### config.mk
export PLATFORM = asap7
export DESIGN_NAME = muldiv_unit_flat
export DESIGN_NICKNAME = d
export VERILOG_FILES = /design/src/rtl/muldiv_pkg.sv /design/src/rtl/muldiv_if.sv /design/src/rtl/muldiv_dec.sv /design/src/rtl/muldiv_unit.sv /design/src/flat_wrapper.sv
export SDC_FILE = /design/constraint.sdc
export NUM_CORES = 1
export LEC_CHECK = 0
export BUFFER_PORTS_ARGS = -buffer_cell BUFx4_ASAP7_75t_R
export CAP_MARGIN = 20
export CORE_ASPECT_RATIO = 0.6
export CORE_UTILIZATION = 35
export CORNER = BC
export DETAILED_ROUTE_END_ITERATION = 10
export GPL_TIMING_DRIVEN = 1
export SYNTH_ARGS = -nofsm -noshare
export SYNTH_HDL_FRONTEND = slang
export SYNTH_HIERARCHICAL = 1
export SYNTH_MINIMUM_KEEP_SIZE = 0
export SYNTH_SLANG_ARGS = --single-unit
### constraint.sdc
# times in ps, capacitances in fF
create_clock -name clk -period 1070 [get_ports clk]
set_input_delay 107 -clock clk [delete_from_list [all_inputs] [get_ports clk]]
set_output_delay 107 -clock clk [all_outputs]
set_load 1 [all_outputs]
### src/rtl/muldiv_pkg.sv
// Shared types and defaults for the RV32M multiply/divide unit.
package muldiv_pkg;

  localparam int XLEN_DEF = 32;

  typedef enum logic [2:0] {
    MD_MUL    = 3'b000,
    MD_MULH   = 3'b001,
    MD_MULHSU = 3'b010,
    MD_MULHU  = 3'b011,
    MD_DIV    = 3'b100,
    MD_DIVU   = 3'b101,
    MD_REM    = 3'b110,
    MD_REMU   = 3'b111
  } md_op_e;

  typedef enum logic [1:0] {
    ST_IDLE = 2'd0,
    ST_CALC = 2'd1,
    ST_DONE = 2'd2
  } md_state_e;

endpackage

### src/rtl/muldiv_if.sv
// Request/response bundle between the core pipeline and the muldiv unit.
interface muldiv_if #(parameter int XLEN = muldiv_pkg::XLEN_DEF);
  logic            start;
  logic [2:0]      funct3;
  logic [XLEN-1:0] a;
  logic [XLEN-1:0] b;
  logic            flush;
  logic            ready;
  logic            done;
  logic [XLEN-1:0] result;

  modport master (output start, funct3, a, b, flush, input ready, done, result);
  modport slave  (input start, funct3, a, b, flush, output ready, done, result);
endinterface

### src/rtl/muldiv_dec.sv
// funct3 decode into the handful of controls the datapath actually needs.
module muldiv_dec
  import muldiv_pkg::*;
(
  input  logic [2:0] i_funct3,
  output logic       o_is_div,
  output logic       o_a_signed,
  output logic       o_b_signed,
  output logic       o_sel_hi_rem
);

  // MUL low half is sign-agnostic, so it runs as an unsigned multiply.
  always_comb begin
    o_is_div     = 1'b0;
    o_a_signed   = 1'b0;
    o_b_signed   = 1'b0;
    o_sel_hi_rem = 1'b0;
    case (md_op_e'(i_funct3))
      MD_MUL:    ;
      MD_MULH:   begin o_a_signed = 1'b1; o_b_signed = 1'b1; o_sel_hi_rem = 1'b1; end
      MD_MULHSU: begin o_a_signed = 1'b1; o_sel_hi_rem = 1'b1; end
      MD_MULHU:  o_sel_hi_rem = 1'b1;
      MD_DIV:    begin o_is_div = 1'b1; o_a_signed = 1'b1; o_b_signed = 1'b1; end
      MD_DIVU:   o_is_div = 1'b1;
      MD_REM:    begin o_is_div = 1'b1; o_a_signed = 1'b1; o_b_signed = 1'b1; o_sel_hi_rem = 1'b1; end
      MD_REMU:   begin o_is_div = 1'b1; o_sel_hi_rem = 1'b1; end
      default:   ;
    endcase
  end

endmodule

### src/rtl/muldiv_unit.sv
// Iterative RV32M unit: one bit per cycle shift-add multiply / restoring
// divide on magnitudes, sign fix-up on the way into DONE.
module muldiv_unit
  import muldiv_pkg::*;
#(
  parameter int XLEN = XLEN_DEF
) (
  input  logic     clk,
  input  logic     reset,
  muldiv_if.slave  bus
);

  localparam int             CW       = $clog2(XLEN + 1);
  localparam logic [CW-1:0]  CNT_INIT = CW'(XLEN);

  md_state_e       r_state, w_state_nxt;
  logic [CW-1:0]   r_cnt;
  logic [XLEN-1:0] r_hi, r_lo, r_b_mag, r_result;
  logic            r_is_div, r_sel, r_a_neg, r_b_neg;

  logic            w_is_div, w_a_signed, w_b_signed, w_sel;
  logic            w_accept, w_a_neg, w_b_neg, w_div0, w_ovf, w_bypass, w_step_en, w_fix_en;
  logic [XLEN-1:0] w_a_mag, w_b_mag, w_bypass_res;
  logic [XLEN:0]   w_mul_sum;
  logic [XLEN+1:0] w_div_diff;
  logic            w_div_ok;
  logic [2*XLEN-1:0] w_prod, w_prod_fix;
  logic [XLEN-1:0] w_quo_fix, w_rem_fix, w_final;

  muldiv_dec u_dec (
    .i_funct3     (bus.funct3),
    .o_is_div     (w_is_div),
    .o_a_signed   (w_a_signed),
    .o_b_signed   (w_b_signed),
    .o_sel_hi_rem (w_sel)
  );

  assign w_accept  = bus.start & (r_state == ST_IDLE) & ~bus.flush;
  assign w_a_neg   = w_a_signed & bus.a[XLEN-1];
  assign w_b_neg   = w_b_signed & bus.b[XLEN-1];
  assign w_a_mag   = w_a_neg ? -bus.a : bus.a;
  assign w_b_mag   = w_b_neg ? -bus.b : bus.b;

  // Special divide cases finish straight from IDLE with a fixed answer.
  assign w_div0    = w_is_div & (bus.b == '0);
  assign w_ovf     = w_is_div & w_a_signed & (bus.a == {1'b1, {(XLEN-1){1'b0}}}) & (&bus.b);
  assign w_bypass  = w_div0 | w_ovf;
  assign w_bypass_res = w_div0 ? (w_sel ? bus.a : '1) : (w_sel ? '0 : bus.a);

  // Counter runs XLEN..1 doing one bit each; the cnt==0 CALC cycle is the sign fix-up.
  assign w_step_en = (r_state == ST_CALC) & (r_cnt != '0) & ~bus.flush;
  assign w_fix_en  = (r_state == ST_CALC) & (r_cnt == '0) & ~bus.flush;

  // Multiply: {r_hi,r_lo} is product-high : multiplier, shifted right each step.
  assign w_mul_sum  = {1'b0, r_hi} + (r_lo[0] ? {1'b0, r_b_mag} : '0);
  // Divide: r_hi is the partial remainder, r_lo shifts dividend out / quotient in.
  assign w_div_diff = {1'b0, r_hi, r_lo[XLEN-1]} - {2'b00, r_b_mag};
  assign w_div_ok   = ~w_div_diff[XLEN+1];

  assign w_prod     = {r_hi, r_lo};
  assign w_prod_fix = (r_a_neg ^ r_b_neg) ? -w_prod : w_prod;
  assign w_quo_fix  = (r_a_neg ^ r_b_neg) ? -r_lo : r_lo;
  assign w_rem_fix  = r_a_neg ? -r_hi : r_hi;
  assign w_final    = r_is_div ? (r_sel ? w_rem_fix : w_quo_fix)
                               : (r_sel ? w_prod_fix[2*XLEN-1:XLEN] : w_prod_fix[XLEN-1:0]);

  // State register.
  always_ff @(posedge clk or posedge reset) begin
    if (reset) r_state <= ST_IDLE;
    else       r_state <= w_state_nxt;
  end

  // Next-state: flush always wins and returns to IDLE.
  always_comb begin
    w_state_nxt = r_state;
    if (bus.flush) begin
      w_state_nxt = ST_IDLE;
    end else begin
      case (r_state)
        ST_IDLE: if (w_accept) w_state_nxt = w_bypass ? ST_DONE : ST_CALC;
        ST_CALC: if (r_cnt == '0) w_state_nxt = ST_DONE;
        ST_DONE: w_state_nxt = ST_IDLE;
        default: w_state_nxt = ST_IDLE;
      endcase
    end
  end

  // Operand capture, per-bit iteration and result latch.
  always_ff @(posedge clk or posedge reset) begin
    if (reset) begin
      r_cnt    <= '0;
      r_hi     <= '0;
      r_lo     <= '0;
      r_b_mag  <= '0;
      r_result <= '0;
      r_is_div <= 1'b0;
      r_sel    <= 1'b0;
      r_a_neg  <= 1'b0;
      r_b_neg  <= 1'b0;
    end else if (w_accept) begin
      r_cnt    <= CNT_INIT;
      r_hi     <= '0;
      r_lo     <= w_a_mag;
      r_b_mag  <= w_b_mag;
      r_is_div <= w_is_div;
      r_sel    <= w_sel;
      r_a_neg  <= w_a_neg;
      r_b_neg  <= w_b_neg;
      if (w_bypass) r_result <= w_bypass_res;
    end else if (w_step_en) begin
      r_cnt <= r_cnt - 1'b1;
      if (r_is_div) begin
        r_hi <= w_div_ok ? w_div_diff[XLEN-1:0] : {r_hi[XLEN-2:0], r_lo[XLEN-1]};
        r_lo <= {r_lo[XLEN-2:0], w_div_ok};
      end else begin
        r_hi <= w_mul_sum[XLEN:1];
        r_lo <= {w_mul_sum[0], r_lo[XLEN-1:1]};
      end
    end else if (w_fix_en) begin
      r_result <= w_final;
    end
  end

  assign bus.ready  = (r_state == ST_IDLE);
  assign bus.done   = (r_state == ST_DONE) & ~bus.flush;
  assign bus.result = r_result;

endmodule

### src/flat_wrapper.sv
// flat-port wrapper written by rule: the top's interface ports become plain ports
module muldiv_unit_flat import muldiv_pkg::*;
#(
  parameter int XLEN = XLEN_DEF
)
  (clk, reset, bus_start, bus_funct3, bus_a, bus_b, bus_flush, bus_ready, bus_done, bus_result);
  muldiv_if #(.XLEN(XLEN)) bus_i ();
  input  logic clk;
  input  logic reset;
  input wire logic [$bits(bus_i.start)-1:0] bus_start;
  input wire logic [$bits(bus_i.funct3)-1:0] bus_funct3;
  input wire logic [$bits(bus_i.a)-1:0] bus_a;
  input wire logic [$bits(bus_i.b)-1:0] bus_b;
  input wire logic [$bits(bus_i.flush)-1:0] bus_flush;
  output wire logic [$bits(bus_i.ready)-1:0] bus_ready;
  output wire logic [$bits(bus_i.done)-1:0] bus_done;
  output wire logic [$bits(bus_i.result)-1:0] bus_result;
  assign bus_i.start = bus_start;
  assign bus_i.funct3 = bus_funct3;
  assign bus_i.a = bus_a;
  assign bus_i.b = bus_b;
  assign bus_i.flush = bus_flush;
  assign bus_ready = bus_i.ready;
  assign bus_done = bus_i.done;
  assign bus_result = bus_i.result;
  muldiv_unit #(.XLEN(XLEN)) u_core (.clk(clk), .reset(reset), .bus(bus_i));
endmodule
==> results.yml <==
floorplan:
  num_rows: 77
  die_y_um: 22.95
  die_width_um: 36.92
  initial_utilization_pct: 35.31
  dieArea_sq_um: 847.4
  core-area_sq_um: 725.2
  ios: 105
layout:
  synthToLayoutAreaGrowth_pct: 7.248
  fin_util_pct: 37.87
  final_cell_mix: "AO21x1, XNOR2x2, AND2x2"
  nets: 2272
  final_common_cell: "AO21x1"
  drive_above_1_share_pct: 42.09
  fill_cells: 3439
  seqCellArea_sq_um: 53.07
  multiInputGateArea_sq_um: 184.4
  n_antenna_cell: 0
worst_setup_path:
  end_kind: "register"
  crit_arrival_ps: 608
  path_max_fanout: 36
  crit_type: "input pin to register"
  cp.required_ps: 1121
  critPathLaunchType: "input pin"
logic_synthesis:
  synth_area_sq_um: 256.1
  synth_cell_type_count: 45
  seq_area_frac_synth_pct: 20.72
  avgSynthCellArea_sq_um: 0.1217
  yosys_register_bits: 140
  synthCells: 2105
  ys.flop_type: "DFFASRHQNx1"
  yosys_warnings: 34
  synthArstFlopShare_pct: 100.0
global_routing:
  grt_pass1_vias: 17980
  grt_pass1_wl_mm: 11.05
  globalRouteTotalUtil_pct: 10.57
  overflow: 0
  grt_max_degree: 91
timing:
  max_freq_ghz: 1.795
  final.min_clock_period_ps: 557.3
  drv_slew: 0
  max_slew_margin_pct: 1.537
  tns_ps: 0
  min_period_over_period_pct: 52.08
  final_hold_viol_count: 0
  fin_skew_ps: 16.76
  worst_slew_pin_slew_ps: 315.1
  rsz0062_at_grt: "false"
  setup_viol: 0
power:
  p_per_area_nw_per_um2: 8549
  ir_drop_uv: 2511
  p_leak_nw: 180.3
routing:
  drc: 0
  drt-total-wl_mm: 7.652
  dr.pass1.iters: 4
  vias: 21640
  wl_per_cell_um: 3.182
  postRouteAntennaNets: 0
  first_iter_violations: 497
  routed_via_density: 8.997
clocking:
  cts_buffer_depth: 2
  cts.clk_slew.worst_paths_ps: 10
  cts_made_buffers: 17
  cts_sinks: 140
  ctsResizeCount: 0
  cts_tree: "built"
  root_buffer: "BUFx8"
  holdBufCountCts: 0
  clock_latency_ps: 73
  cts.htree.levels: 4
  cts_setup_buffers: 0
placed_design:
  detailed_place_hpwl_mm: 5.680
  io_buffers: 104
  gp_congestion: 0.6159
flow_run:
  maxCapViolCount: 0
min_path:
  hold_path_class: "register to register"
run_status:
  status: "finished, final reports clean"
-- through the flow --
step | hold slack, ps | cells | power, mW | cell area (sq um) | setup WS [ps]
4_1_cts | 38.41 | 2404 | 2.323 | 274.3 | 519.7
6_report | 38.54 | 2405 | 2.348 | 274.6 | 512.7
2_1_floorplan | 36.87 | 2244 | 1.817 | 262.2 | 590.2
3_5_place_dp | 38.22 | 2372 | 2.049 | 266.4 | 454.3
5_1_grt | 39.61 | 2405 | 2.408 | 274.6 | 499.3
3_3_place_gp | 38.24 | 2372 | 2.041 | 266.4 | 460.4
-- routing by layer --
metal,part of all wire [%],GRT usage [%],wire (um)
M3,39,16.53,3012
M6,0.052,0,4
M4,15,4.823,1170
M5,1.2,1.432,95
M2,44,29.67,3369
M7,0,0,0
-- area by class of cell --
cell class	count	share of cell area [%]
Timing Repair Buffer	114	4.332
Sequential cell	140	19.32
Clock buffer	19	2.023
Tie cell	140	2.230
Inverter	127	2.044
Clock inverter	13	0.8494
Multi-Input combinational cell	1659	67.15
Tap cell	193	2.049
-- sequential cells by signal (all words and copies together), names as in the netlist --
| name | count |
|---|---|
| u_core/r_state | 2 |
| u_core/r_is_div | 1 |
| u_core/r_b_mag | 32 |
| u_core/r_hi | 32 |
| u_core/r_cnt | 6 |
| u_core/r_a_neg | 1 |
| u_core/r_b_neg | 1 |
| u_core/r_sel | 1 |
| u_core/bus.result | 32 |
| u_core/r_lo | 32 |
-- power breakdown --
part | internal, mW | total [mW] | switching [mW]
registers | 0.298 | 0.507 | 0.210
clock network | 0.159 | 0.271 | 0.112
logic | 0.886 | 1.57 | 0.684
-- cells by family after synthesis --
logic type | synth area share (%)
flops | 20.72
fa+ha+maj | 3.336
simple gates | 23.96
buf+inv | 7.253
xor+xnor | 16.85
other cells | 0.01708
compound gates | 27.86
-- critical path, stage by stage --
cell and delay [ps]:
BUFx4 19, OR5x1 45, OR4x1 41, OR4x1 39
OR5x1 46, OR3x1 32, OR4x2 42, NOR2x2 38
AO21x1 28, AOI22x1 54, OR4x1 47, OA211x2 26
-- cell usage after synthesis (all sizes together), types with 49 or more instances --
master,count,area [sq um]
NAND2,101,8.835
OA21,145,14.80
AO21,232,20.30
INV,127,5.570
XOR2,49,7.859
AND3,93,8.136
OR2,59,5.161
OA211,65,7.582
NOR2,72,6.357
AOI21,52,6.065
BUF,178,13.01
XNOR2,220,35.28
MAJ,62,8.136
DFFASRHQN,140,53.07
OR3,77,6.736
AND2,152,13.30
-- path summary, 6_finish.rpt --
path	startpoint	cells past startpoint	end	slack, ps
min in group asynchronous	reset	2	u_core/bus.result[26]$_DFFE_PP0P_	63
min reg2reg	u_core/bus.result[25]$_DFFE_PP0P_	1	u_core/bus.result[25]$_DFFE_PP0P_	39
max in group asynchronous	reset	3	u_core/r_cnt[1]$_DFFE_PP0P_	862
max reg2reg	u_core/r_cnt[0]$_DFFE_PP0P_	8	u_core/r_hi[20]$_DFFE_PP0P_	615
max	bus_b[4]	12	u_core/bus.result[20]$_DFFE_PP0P_	513
min	u_core/bus.result[25]$_DFFE_PP0P_	1	u_core/bus.result[25]$_DFFE_PP0P_	39
Power figures use the tool's default switching activity.
